## config.mk

```make
export PLATFORM = ihp-sg13g2
export DESIGN_NAME = fetch_decode_reg_flat
export DESIGN_NICKNAME = d
export VERILOG_FILES = /design/src/rtl/fetch_decode_reg_pkg.sv /design/src/rtl/fetch_decode_reg_if.sv /design/src/rtl/fetch_decode_reg_pipe_reg.sv /design/src/rtl/fetch_decode_reg.sv /design/src/flat_wrapper.sv
export SDC_FILE = /design/constraint.sdc
export NUM_CORES = 1
export LEC_CHECK = 0
export BUFFER_PORTS_ARGS = -buffer_cell sg13g2_buf_1
export CORE_MARGIN = 20
export CORE_UTILIZATION = 44
export CTS_CLUSTER_DIAMETER = 120
export DETAILED_ROUTE_END_ITERATION = 10
export GPL_ROUTABILITY_DRIVEN = 0
export HOLD_SLACK_MARGIN = 0.05
export MAX_ROUTING_LAYER = Metal4
export PLACE_DENSITY = 0.69
export SLEW_MARGIN = 40
export SYNTH_ARGS = -nofsm -noshare
export SYNTH_HDL_FRONTEND = slang
export SYNTH_HIERARCHICAL = 1
export SYNTH_SLANG_ARGS = --single-unit
```

## constraint.sdc

```tcl
create_clock -name clk -period 3.5 [get_ports clk]
set_input_delay 0.875 -clock clk [delete_from_list [all_inputs] [get_ports clk]]
set_output_delay 0.875 -clock clk [all_outputs]
set_load 0.005 [all_outputs]
```

## src/rtl/fetch_decode_reg_pkg.sv

```systemverilog
// Shared definitions for the IF/ID pipeline boundary: state encoding (matches the
// fetch FSM) and the bubble instruction word.
package fetch_decode_reg_pkg;

  localparam logic [31:0] NOP_WORD = 32'd0;

  typedef enum logic {
    NORMAL   = 1'b0,
    WAIT_IMM = 1'b1
  } fd_state_e;

endpackage

```

## src/rtl/fetch_decode_reg_if.sv

```systemverilog
// Fetch-to-decode bundle: the fetch side (master) drives words and hazard controls,
// the pipeline register (slave) returns the decode packet and its busy flag.
interface fetch_decode_reg_if #(
  parameter int DATAWIDTH = 32
) ();

  logic                 stall;
  logic                 flush;
  logic                 extend;
  logic [DATAWIDTH-1:0] pc_in;
  logic [DATAWIDTH-1:0] instr_in;
  logic                 valid_out;
  logic [DATAWIDTH-1:0] pc_out;
  logic [DATAWIDTH-1:0] instr_out;
  logic [DATAWIDTH-1:0] imm_out;
  logic                 ext_out;
  logic                 busy;

  modport master (
    output stall, flush, extend, pc_in, instr_in,
    input  valid_out, pc_out, instr_out, imm_out, ext_out, busy
  );

  modport slave (
    input  stall, flush, extend, pc_in, instr_in,
    output valid_out, pc_out, instr_out, imm_out, ext_out, busy
  );

endinterface

```

## src/rtl/fetch_decode_reg_pipe_reg.sv

```systemverilog
// Single pipeline register word: async reset, hold when not enabled, and a
// synchronous clear that overrides the enable so a flush always lands.
module pipe_reg #(
  parameter int                   WIDTH     = 32,
  parameter logic [WIDTH-1:0]     RESET_VAL = '0
) (
  input  logic             clk,
  input  logic             rst,
  input  logic             en,
  input  logic             clr,
  input  logic [WIDTH-1:0] d,
  output logic [WIDTH-1:0] q
);

  always_ff @(posedge clk or posedge rst) begin
    if (rst) begin
      q <= RESET_VAL;
    end else if (clr) begin
      q <= RESET_VAL;
    end else if (en) begin
      q <= d;
    end
  end

endmodule

```

## src/rtl/fetch_decode_reg.sv

```systemverilog
// IF/ID pipeline register: latches fetched words for decode, merging a two-word
// extended instruction (opcode + 32-bit immediate) into a single packet.
module fetch_decode_reg
  import fetch_decode_reg_pkg::*;
#(
  parameter int                   DATAWIDTH = 32,
  parameter logic [DATAWIDTH-1:0] NOP       = DATAWIDTH'(NOP_WORD)
) (
  input  logic                  clk,
  input  logic                  rst,
  fetch_decode_reg_if.slave     bus
);

  fd_state_e            state_q;
  logic [DATAWIDTH-1:0] hold_pc_q;
  logic [DATAWIDTH-1:0] hold_instr_q;
  logic                 valid_q;
  logic                 ext_q;

  logic [DATAWIDTH-1:0] pc_d;
  logic [DATAWIDTH-1:0] instr_d;
  logic [DATAWIDTH-1:0] imm_d;
  logic [DATAWIDTH-1:0] pc_q;
  logic [DATAWIDTH-1:0] instr_q;
  logic [DATAWIDTH-1:0] imm_q;
  logic                 capEn;

  assign capEn = ~bus.stall;

  // During the bubble for a first word, pc_out keeps its old value; only the
  // opcode slot is forced to NOP so decode sees a harmless instruction.
  always_comb begin
    pc_d    = pc_q;
    instr_d = NOP;
    imm_d   = '0;
    if (state_q == WAIT_IMM) begin
      pc_d    = hold_pc_q;
      instr_d = hold_instr_q;
      imm_d   = bus.instr_in;
    end else if (!bus.extend) begin
      pc_d    = bus.pc_in;
      instr_d = bus.instr_in;
    end
  end

  always_ff @(posedge clk or posedge rst) begin
    if (rst) begin
      state_q      <= NORMAL;
      hold_pc_q    <= '0;
      hold_instr_q <= '0;
      valid_q      <= 1'b0;
      ext_q        <= 1'b0;
    end else if (bus.flush) begin
      state_q      <= NORMAL;
      hold_pc_q    <= '0;
      hold_instr_q <= '0;
      valid_q      <= 1'b0;
      ext_q        <= 1'b0;
    end else if (!bus.stall) begin
      case (state_q)
        NORMAL: begin
          if (bus.extend) begin
            hold_pc_q    <= bus.pc_in;
            hold_instr_q <= bus.instr_in;
            valid_q      <= 1'b0;
            ext_q        <= 1'b0;
            state_q      <= WAIT_IMM;
          end else begin
            valid_q <= 1'b1;
            ext_q   <= 1'b0;
          end
        end
        WAIT_IMM: begin
          valid_q <= 1'b1;
          ext_q   <= 1'b1;
          state_q <= NORMAL;
        end
        default: begin
          state_q <= NORMAL;
        end
      endcase
    end
  end

  pipe_reg #(.WIDTH(DATAWIDTH), .RESET_VAL('0)) u_pc_reg (
    .clk (clk),
    .rst (rst),
    .en  (capEn),
    .clr (bus.flush),
    .d   (pc_d),
    .q   (pc_q)
  );

  pipe_reg #(.WIDTH(DATAWIDTH), .RESET_VAL(NOP)) u_instr_reg (
    .clk (clk),
    .rst (rst),
    .en  (capEn),
    .clr (bus.flush),
    .d   (instr_d),
    .q   (instr_q)
  );

  pipe_reg #(.WIDTH(DATAWIDTH), .RESET_VAL('0)) u_imm_reg (
    .clk (clk),
    .rst (rst),
    .en  (capEn),
    .clr (bus.flush),
    .d   (imm_d),
    .q   (imm_q)
  );

  // busy is deliberately unregistered so fetch sees it in the same cycle.
  assign bus.busy      = (state_q == WAIT_IMM);
  assign bus.valid_out = valid_q;
  assign bus.ext_out   = ext_q;
  assign bus.pc_out    = pc_q;
  assign bus.instr_out = instr_q;
  assign bus.imm_out   = imm_q;

endmodule

```

## src/flat_wrapper.sv

```systemverilog
// flat-port wrapper written by rule: the top's interface ports become plain ports
module fetch_decode_reg_flat import fetch_decode_reg_pkg::*;
#(
  parameter int                   DATAWIDTH = 32,
  parameter logic [DATAWIDTH-1:0] NOP       = DATAWIDTH'(NOP_WORD)
)
  (clk, rst, bus_stall, bus_flush, bus_extend, bus_pc_in, bus_instr_in, bus_valid_out, bus_pc_out, bus_instr_out, bus_imm_out, bus_ext_out, bus_busy);
  fetch_decode_reg_if #(.DATAWIDTH(DATAWIDTH)) bus_i ();
  input  logic clk;
  input  logic rst;
  input wire logic [$bits(bus_i.stall)-1:0] bus_stall;
  input wire logic [$bits(bus_i.flush)-1:0] bus_flush;
  input wire logic [$bits(bus_i.extend)-1:0] bus_extend;
  input wire logic [$bits(bus_i.pc_in)-1:0] bus_pc_in;
  input wire logic [$bits(bus_i.instr_in)-1:0] bus_instr_in;
  output wire logic [$bits(bus_i.valid_out)-1:0] bus_valid_out;
  output wire logic [$bits(bus_i.pc_out)-1:0] bus_pc_out;
  output wire logic [$bits(bus_i.instr_out)-1:0] bus_instr_out;
  output wire logic [$bits(bus_i.imm_out)-1:0] bus_imm_out;
  output wire logic [$bits(bus_i.ext_out)-1:0] bus_ext_out;
  output wire logic [$bits(bus_i.busy)-1:0] bus_busy;
  assign bus_i.stall = bus_stall;
  assign bus_i.flush = bus_flush;
  assign bus_i.extend = bus_extend;
  assign bus_i.pc_in = bus_pc_in;
  assign bus_i.instr_in = bus_instr_in;
  assign bus_valid_out = bus_i.valid_out;
  assign bus_pc_out = bus_i.pc_out;
  assign bus_instr_out = bus_i.instr_out;
  assign bus_imm_out = bus_i.imm_out;
  assign bus_ext_out = bus_i.ext_out;
  assign bus_busy = bus_i.busy;
  fetch_decode_reg #(.DATAWIDTH(DATAWIDTH), .NOP(NOP)) u_core (.clk(clk), .rst(rst), .bus(bus_i));
endmodule
```

Word level (Yosys, flattened, before mapping)
Index checks and enable logic that the tools add are counted.
Word-level totals
  register bits after elaboration: 163
  bits of input ports: 69
  output and inout port bits: 99
  logic and storage cells: 45
Operators by class
  eq/ne operators: 3
  mux-type cells: 30
  bitwise logic cells: 1
  reductions and logical operators: 3
Operators by type and width (number)
  $mux 32: 19
  $mux 1: 8
  $pmux 1 s2: 3
  $ne 3x2->1 const B: 1
  $reduce_and 3->1: 1
  $ne 2x1->1 const B: 1
  $ne 2x2->1 const B: 1
  $reduce_and 2->1: 1
  $reduce_bool 2->1: 1
  $not 1->1: 1

Logic depth before layout (Yosys ltp)
Gate-level depths: netlist of run 1.
  depth in word-level cells: 4
  gate-level depth with buffers: 7
  depth with buffers taken out: 5

Modules after synthesis
Netlist of run 1, hierarchy kept.
By module, submodules not included
  pipe_reg: times used 3, cells each 140, area an instance 2832.3 µm², sequential area each 1567.6 µm²
  fetch_decode_reg: times used 1, cells each 574, area an instance 8411.4 µm², sequential area each 3282.2 µm²

Worst setup path after synthesis of run 1
OpenSTA, ideal clock, no wires.
  path type: input to register
  from: input port bus_extend
  to: register u_core.hold_instr_q[29]
  data arrival time: 1422 ps
  data required time: 3378 ps
  path slack: 1956 ps
  cell stages on the path: 6
  path buffers: 3
  cells stage by stage: buf_8 inv_4 nor3_2 buf_8 buf_8 mux2_1
On the way
  longest elaborated chain between the ends: 2
RTL lines
  start: declaration: line flat_wrapper.sv:13  | input wire logic [$bits(bus_i.extend)-1:0] bus_extend;
  $reduce_bool 2->1 (no line)
  $reduce_and 3->1 (no line)
  end signal: assignment: line fetch_decode_reg.sv:64  | hold_instr_q <= bus.instr_in;
  end: declaration: line fetch_decode_reg.sv:16  | logic [DATAWIDTH-1:0] hold_instr_q;
Every way passes these cells.
A chain may end at the register's enable or synchronous reset.

Worst setup path in the final report of run 1
  from: input port bus_extend
  to: register u_core.u_pc_reg.q[26]
On the way
  longest elaborated chain between the ends: 2
RTL lines
  $ne 3x2->1 (no line)
  $reduce_and 2->1 (no line)
  end signal: assignment: line fetch_decode_reg_pipe_reg.sv:17  | q <= RESET_VAL;
  end signal: assignment: line fetch_decode_reg_pipe_reg.sv:19  | q <= RESET_VAL;
  end signal: assignment: line fetch_decode_reg_pipe_reg.sv:21  | q <= d;
  end: declaration: line fetch_decode_reg_pipe_reg.sv:12  | output logic [WIDTH-1:0] q
Every way passes these cells.

==> impl_metrics.yaml, run 1 <==
outcome:
  status: "complete, but fails checks"
  violations: "fanout limit"
sta:
  final.setup_skew_ns: 0.01055
  drv_fanout: 1
  period_share_pct: 53.17
  rsz0062_at_grt: "no"
  setup_viol: 0
  setup_tns_ns: 0
  fmax_ghz: 0.5373
  final-hold-violation-count: 0
  slew_headroom_pct: 88.76
  fin_crit_ns: 1.861
  tightest_slew_ns: 0.2819
  drv_slew: 0
setup_path:
  critPathArrivalTime_ns: 2.11
  startpoint_type: "primary input"
  cp_max_fo: 8
  required_ns: 3.75
  criticalPathCategory: "in2reg"
  cp-end-kind: "flop"
logic_synthesis:
  seq_area_frac_synth_pct: 47.23
  synth_top_area_share_pct: 47.23
  syn_avg_cell_area_um2: 17.01
  ys_seq_elements: 163
  syn-num-nets: 1063
  synth_ff_type: "dfrbpq_1"
  synth.distinct_cells: 21
  syn-instance-count: 994
  synth_area_leaders: "dfrbpq_1 47%, a21oi_2 7.2%, mux2_1 6.9%"
  yosys_warnings: 7
  synth_top_area_cell: "dfrbpq_1"
  mappedNetlistArea_mm2: 0.01691
placement:
  placed_area_mm2: 0.01777
  io_buffers: 167
  place_hpwl_mm: 25.68
pwr:
  p_per_area_mw_per_mm2: 259.2
  vdd_ir_drop_max_v: 0.007681
  power_mw: 5.001
  p_leak_nw: 1261
routing:
  drtAntennaViolNets: 0
  drt_iter0_drc: 303
  routed_via_density: 5.688
  via_count: 7247
  routed_wl_mm: 32.92
  drt-pass1-iter-count: 4
  post_drt_wl_per_cell_um: 25.84
  drc: 0
cells_and_area:
  antenna_cells: 0
  area_growth_pct: 14.09
  nNetsFinal: 1342
  stdcell_area_mm2: 0.01929
  final_util_pct: 51.10
  drive_above_1_share_pct: 10.99
  final_cell_mix: "306 x buf_1, 163 x dfrbpq_1, 159 x nand2_1"
  fillerInstances: 2178
  final_common_cell: "buf_1"
die:
  row_count: 51
  die_h_um: 236.0
  initial_core_util_pct: 44.79
  n_tap_cell: 0
  pin_count: 168
  core_mm2: 0.03775
  dieArea_mm2: 0.05571
  dieWidth_um: 236.0
cts:
  cts_tree: "done"
  postCtsHoldBufs: 0
  clock_path_buffers: 3
  clkTransAtPathRegs_ns: 0.03
  clock_sinks: 163
  h-tree-depth: 5
  root_buffer: "buf_8"
  post-cts-setup-buffers: 0
  numCtsBuffers: 49
  cts_resized: 0
  clk_latency_ns: 0.38
global_route:
  antenna_found_initial: 0
  grt_max_degree: 17
  grt_overflow_total: 0
  first_global_vias: 7827
  groute.usage.overall_pct: 10.96
  grt_pass1_wl_mm: 51.78
hold_path:
  hold_path_class: "reg2reg"
run:
  maxCapViolCount: 0
layout make-up:
class	count	area (um2)	area share [%]
Inverter	10	59.88	0.3104
Clock inverter	3	16.33	0.08465
Multi-Input combinational cell	738	7459	38.67
Clock buffer	49	1504	7.797
Timing Repair Buffer	311	2266	11.75
Sequential cell	163	7985	41.39
registers in the layout, summed over array words and instances, names as in the netlist:
name,count
u_core/bus.busy,1
u_core/bus.ext_out,1
u_core/bus.valid_out,1
u_core/hold_instr_q,32
u_core/hold_pc_q,32
u_core/u_imm_reg/q,32
u_core/u_instr_reg/q,32
u_core/u_pc_reg/q,32
power by group:
part           switching (mW)  internal, mW
combinational           0.200         0.171
clock                   0.627          1.36
sequential             0.0279          2.62
total                   0.855          4.14
cells by family (layout without fill, tap and decap cells):
| kind of cell | Yosys count | in the layout | share of synthesized area (%) |
|---|---|---|---|
| and+or+nand+nor | 480 | 480 | 24.09 |
| AOI/OAI and AO/OA | 194 | 194 | 13.16 |
| DFF | 163 | 163 | 47.23 |
| buffers and inverters | 93 | 373 | 8.660 |
| muxes | 64 | 64 | 6.868 |
stage by stage:
| stage | setup slack (ns) | instances | hold slack [ns] |
|---|---|---|---|
| 4_1_cts | 1.663 | 1274 | 0.3086 |
| 2_1_floorplan | 1.246 | 994 | 0.2804 |
| 6_report | 1.639 | 1274 | 0.3071 |
| 3_5_place_dp | 1.266 | 1222 | 0.3012 |
| 5_1_grt | 1.553 | 1274 | 0.3165 |
| 3_3_place_gp | 1.297 | 1222 | 0.2952 |
routing by layer:
layer / global-route usage (%) / wire (um) / part of all wire (%) / vias to the layer above
Metal4: 0 / 408 / 1.2 / 0
Metal1: - / - / - / 3909
Metal2: 18.61 / 16940 / 51 / 3251
Metal5: - / 0 / 0 / -
Metal3: 13.57 / 15570 / 47 / 87
critical path: stages:
cell and delay, ns:
buf_1 0.16, buf_1 0.16, buf_1 0.16, buf_1 0.16, buf_1 0.19, and2_1 0.12, a21oi_1 0.03, o21ai_1 0.10
nand2_1 0.08, a21oi_2 0.06
worst paths after layout:
path,startpoint,endpoint,slack [ns],depth (start not counted)
setup / recovery,bus_extend,u_core/u_pc_reg/q[26],1.64,10
hold / removal,u_core/u_imm_reg/q[11],u_core/u_imm_reg/q[11],0.31,2
setup reg to reg,u_core/bus.busy,u_core/hold_instr_q[17],1.97,5
hold reg to reg,u_core/u_imm_reg/q[11],u_core/u_imm_reg/q[11],0.31,2
max in group asynchronous,rst,u_core/hold_instr_q[22],1.89,5
min in group asynchronous,rst,u_core/u_pc_reg/q[27],0.96,2
synthesized netlist by cell type (2+ instances only):
| cell type | count |
|---|---|
| nor2b_1 | 128 |
| buf_8 | 16 |
| mux2_1 | 64 |
| dfrbpq_1 | 163 |
| nand2_1 | 159 |
| inv_1 | 9 |
| buf_4 | 4 |
| buf_2 | 30 |
| a21oi_2 | 84 |
| nand2b_1 | 124 |
| buf_1 | 21 |
| a22oi_1 | 4 |
| buf_16 | 12 |
| a21oi_1 | 46 |
| o21ai_1 | 60 |
| and2_1 | 64 |
| nor2_1 | 2 |
No activity file was read; power rests on OpenSTA's default activity.
==> run 2: changes to the inputs <==
Clock period 3.5 ns to 1.8 ns, I/O delays scaled along.
==> impl_metrics.yaml, run 2 (same netlist as run 1, synthesis figures left out) <==
outcome:
  status: "complete, but fails checks"
  violations: "fanout limit"
hold_path:
  hold_path_class: "reg2reg"
  min_to: "u_core/u_instr_reg/q[8]"
  hp-start: "u_core/u_instr_reg/q[8]"
  hold_depth: 2
cells_and_area:
  final_cells: 1308
  fillerInstances: 2141
  final_util_pct: 52.26
  final_cell_mix: "309 x buf_1, 163 x dfrbpq_1, 159 x nand2_1"
  ff_latch_area_mm2: 0.007985
  drive_above_1_share_pct: 13.15
  multiInputGateArea_mm2: 0.007459
  final_common_cell: "buf_1"
  area_growth_pct: 16.69
  antenna_cells: 0
  nNetsFinal: 1376
placement:
  io_buffers: 167
  dp_cells: 1256
  place_hpwl_mm: 26.39
cts:
  numCtsBuffers: 49
  cts_tree: "done"
  postCtsHoldBufs: 0
  cts_resized: 0
  clock_path_buffers: 3
  clkTransAtPathRegs_ns: 0.03
  h-tree-depth: 5
  clk_latency_ns: 0.37
  post-cts-setup-buffers: 0
  clock_sinks: 163
  root_buffer: "buf_8"
global_route:
  antenna_found_initial: 0
  grt_pass1_wl_mm: 53.36
  grt_max_degree: 17
  first_global_vias: 7951
  grt_overflow_total: 0
  groute.usage.overall_pct: 11.34
pwr:
  power_frac_seq_pct: 52.7
  switching_share_pct: 17.04
  comb_power_share_pct: 7.8
  internal_power_mw: 8.092
  p_per_area_mw_per_mm2: 494.4
  vdd_ir_drop_max_v: 0.01375
  power_mw: 9.755
  p_leak_nw: 1245
  clkPwrFrac_pct: 39.5
  p_switching_mw: 1.662
setup_path:
  rr_worst_depth: 7
  worst_r2r_endpoint: "u_core/u_instr_reg/q[17]"
  reg2reg_slack_ns: 0.50
  cp-end-kind: "primary output"
  startpoint_type: "flop"
  required_ns: 1.35
  critPathArrivalTime_ns: 0.95
  criticalPathCategory: "reg2out"
  cp_max_fo: 7
  reg2reg_from: "u_core/bus.busy"
run:
  maxCapViolCount: 0
routing:
  wl_metal2_mm: 17.92
  routed_via_density: 5.663
  post_drt_wl_per_cell_um: 25.78
  drc: 0
  drt_iter0_drc: 287
  via_count: 7407
  drt-pass1-iter-count: 4
  routed_wl_mm: 33.72
  dr_wl_metal3_mm: 15.48
  drtAntennaViolNets: 0
  wl_metal4_um: 319
die:
  core_mm2: 0.03775
  row_count: 51
  initial_core_util_pct: 44.79
  die_h_um: 236.0
  dieWidth_um: 236.0
  pin_count: 168
  n_tap_cell: 0
  dieArea_mm2: 0.05571
sta:
  final-hold-violation-count: 0
  fmax_ghz: 0.7118
  drv_slew: 0
  final.setup_skew_ns: 0.004640
  setup_viol: 0
  fin_crit_ns: 1.405
  tightest_slew_ns: 0.2936
  period_share_pct: 78.05
  drv_fanout: 1
  slew_headroom_pct: 88.29
  setup_tns_ns: 0
  rsz0062_at_grt: "no"
run 2: power groups by stage:
stage	Clock (mW)	Sequential, mW	Combinational, mW
floorplan	0	5.17	0.584
global placement	0	5.18	0.755
detailed placement	0	5.18	0.765
CTS	3.90	5.15	0.769
global route	4.07	5.15	0.846
finish	3.85	5.14	0.761
run 2: how the worst max path moves through the flow:
stage	startpoint	to	slack, ns
2_1_floorplan	rst	u_core/bus.busy	0.56
3_3_place_gp	bus_stall	u_core/u_imm_reg/q[2]	0.26
3_5_place_dp	bus_stall	u_core/u_imm_reg/q[2]	0.26
4_1_cts	u_core/bus.busy	bus_busy	0.35
5_1_grt	u_core/bus.busy	bus_busy	0.30
6_report	u_core/bus.busy	bus_busy	0.40
run 2: metal layers:
layer	vias up	part of all wire, %	track usage [%]
Metal5	-	0	-
Metal4	0	0.95	0.01576
Metal3	84	46	13.37
Metal2	3335	53	20.06
Metal1	3988	-	-
run 2: layout make-up:
cell class / instances / share of cell area (%)
clock inverters: 3 / 0.08277
inverters: 10 / 0.3127
multi-input cells: 738 / 37.81
clock buffers: 49 / 7.624
flip-flops and latches: 163 / 40.47
repair buffers: 345 / 13.70
run 2: stage by stage:
step	cell area, um2	hold slack (ns)	setup slack [ns]
after floorplan	16910	0.2804	0.5616
after global placement	18210	0.2917	0.2567
after detailed placement	18210	0.2985	0.2602
after CTS	19730	0.3065	0.3467
after global routing	19730	0.3212	0.2971
final	19730	0.3030	0.3952
run 2: worst max-delay path, stage by stage (launching register included):
cell and delay (ns):
dfrbpq_1 0.34, buf_8 0.16, buf_1 0.09
==> run 3: changes to the inputs <==
Clock period 1.8 ns to 1.35 ns, I/O delays scaled along.
==> impl_metrics.yaml, run 3 (same netlist as run 1, synthesis figures left out) <==
outcome:
  status: "complete, but fails checks"
  violations: "fanout limit"
setup_path:
  critPathLaunch: "u_core/bus.busy"
  startpoint_type: "flop"
  required_ns: 1.01
  cp-end-kind: "primary output"
  cp_max_fo: 7
  reg2reg_from: "u_core/bus.busy"
  critPathArrivalTime_ns: 0.87
  criticalPathCategory: "reg2out"
global_route:
  grt_max_degree: 17
  grt_overflow_total: 0
  antenna_found_initial: 0
  groute.usage.overall_pct: 11.52
  grt_pass1_wl_mm: 54.22
  first_global_vias: 8032
cts:
  postCtsHoldBufs: 0
  root_buffer: "buf_8"
  clk_latency_ns: 0.37
  clock_sinks: 163
  clkTransAtPathRegs_ns: 0.03
  h-tree-depth: 5
  clock_path_buffers: 3
  cts_tree: "done"
  numCtsBuffers: 49
routing:
  drt-pass1-iter-count: 4
  routed_via_density: 5.530
  drt_iter0_drc: 310
  routed_wl_mm: 34.46
  drc: 0
  via_count: 7360
  drtAntennaViolNets: 0
  post_drt_wl_per_cell_um: 25.89
pwr:
  internal_power_mw: 10.84
  p_per_area_mw_per_mm2: 648.3
  vdd_ir_drop_max_v: 0.01519
  switching_share_pct: 17.13
  p_leak_nw: 1227
  comb_power_share_pct: 8.3
  clkPwrFrac_pct: 39.3
  power_mw: 13.08
  power_frac_seq_pct: 52.4
  p_switching_mw: 2.242
sta:
  final-hold-violation-count: 0
  setup_viol: 0
  fin_crit_ns: 1.210
  drv_fanout: 1
  slew_headroom_pct: 82.99
  tightest_slew_ns: 0.4265
  period_share_pct: 89.60
  final.setup_skew_ns: 0.004605
  setup_tns_ns: 0
  fmax_ghz: 0.8267
  rsz0062_at_grt: "no"
  drv_slew: 0
die:
  dieArea_mm2: 0.05571
  row_count: 51
  die_h_um: 236.0
  dieWidth_um: 236.0
  pin_count: 168
  core_mm2: 0.03775
  n_tap_cell: 0
  initial_core_util_pct: 44.79
hold_path:
  hold_path_class: "in2reg"
  hp-start: "bus_pc_in[0]"
cells_and_area:
  stdcell_area_mm2: 0.02018
  nNetsFinal: 1399
  antenna_cells: 0
  area_growth_pct: 19.37
  drive_above_1_share_pct: 15.85
  final_cell_mix: "294 x buf_1, 162 x dfrbpq_1, 159 x nand2_1"
  final_common_cell: "buf_1"
run:
  maxCapViolCount: 0
placement:
  io_buffers: 167
  place_hpwl_mm: 27.08
  placed_area_mm2: 0.01864
==> run 3: changes by cell type in the layout (fill, tap and decap cells not counted), sizes merged <==
cell  delta
buf     +23
==> run 3: power by group through the flow <==
| stage | combinational (mW) | sequential (mW) | clock [mW] |
|---|---|---|---|
| finish | 1.08 | 6.86 | 5.14 |
| floorplan | 0.779 | 6.89 | 0 |
| global placement | 1.07 | 6.91 | 0 |
| CTS | 1.09 | 6.86 | 5.20 |
| global route | 1.20 | 6.87 | 5.42 |
| detailed placement | 1.09 | 6.91 | 0 |
==> run 3: critical path, cell delays in order, from the launching register on <==
cell,delay [ns]
dfrbpq_2,0.19
buf_4,0.11
buf_2,0.11
buf_1,0.09
==> run 3: final cells by class <==
cell class / count / area (um2)
clock buffer: 49 / 1504
clock inverter: 3 / 16.33
sequential: 163 / 7987
multi-input combinational: 738 / 7459
timing repair buffer: 368 / 3155
inverter: 10 / 61.69
fill: 2120 / 17570
==> run 3: final timing paths <==
| kind | endpoint | slack [ns] | depth (start not counted) |
|---|---|---|---|
| max in group asynchronous | u_core/u_imm_reg/q[29] | 0.60 | 3 |
| hold reg to reg | u_core/u_imm_reg/q[11] | 0.30 | 2 |
| setup / recovery | bus_busy | 0.14 | 3 |
| setup reg to reg | u_core/hold_instr_q[21] | 0.15 | 6 |
| hold / removal | u_core/hold_pc_q[0] | 0.24 | 3 |
| min in group asynchronous | u_core/u_pc_reg/q[8] | 0.29 | 2 |
==> run 3: repair_timing <==
| action | CTS | global route |
|---|---|---|
| gates cloned | 0 | 0 |
| gates resized for setup | 2 | 1 |
| endpoints found under the setup margin | 1 | 2 |
| setup buffers | 0 | 1 |
| hold endpoints to repair | 0 | 0 |
==> run 3: stage by stage <==
stage	worst slack, ns	utilization (%)	std cells	hold WS [ns]
floorplan	0.2241	-	994	0.2804
global placement	0.02794	49.25	1271	0.2884
detailed placement	-0.2112	49.38	1278	0.2893
CTS	0.004723	53.42	1330	0.2153
global route	0.03399	53.46	1331	0.2178
finish	0.1404	53.46	1331	0.2369
==> run 3: layer usage <==
layer | GRT usage [%] | wire (um) | vias to the layer above
Metal2 | 20.28 | 18370 | 3277
Metal5 | - | 0 | -
Metal4 | 0 | 393 | 0
Metal1 | - | - | 4023
Metal3 | 13.69 | 15700 | 60
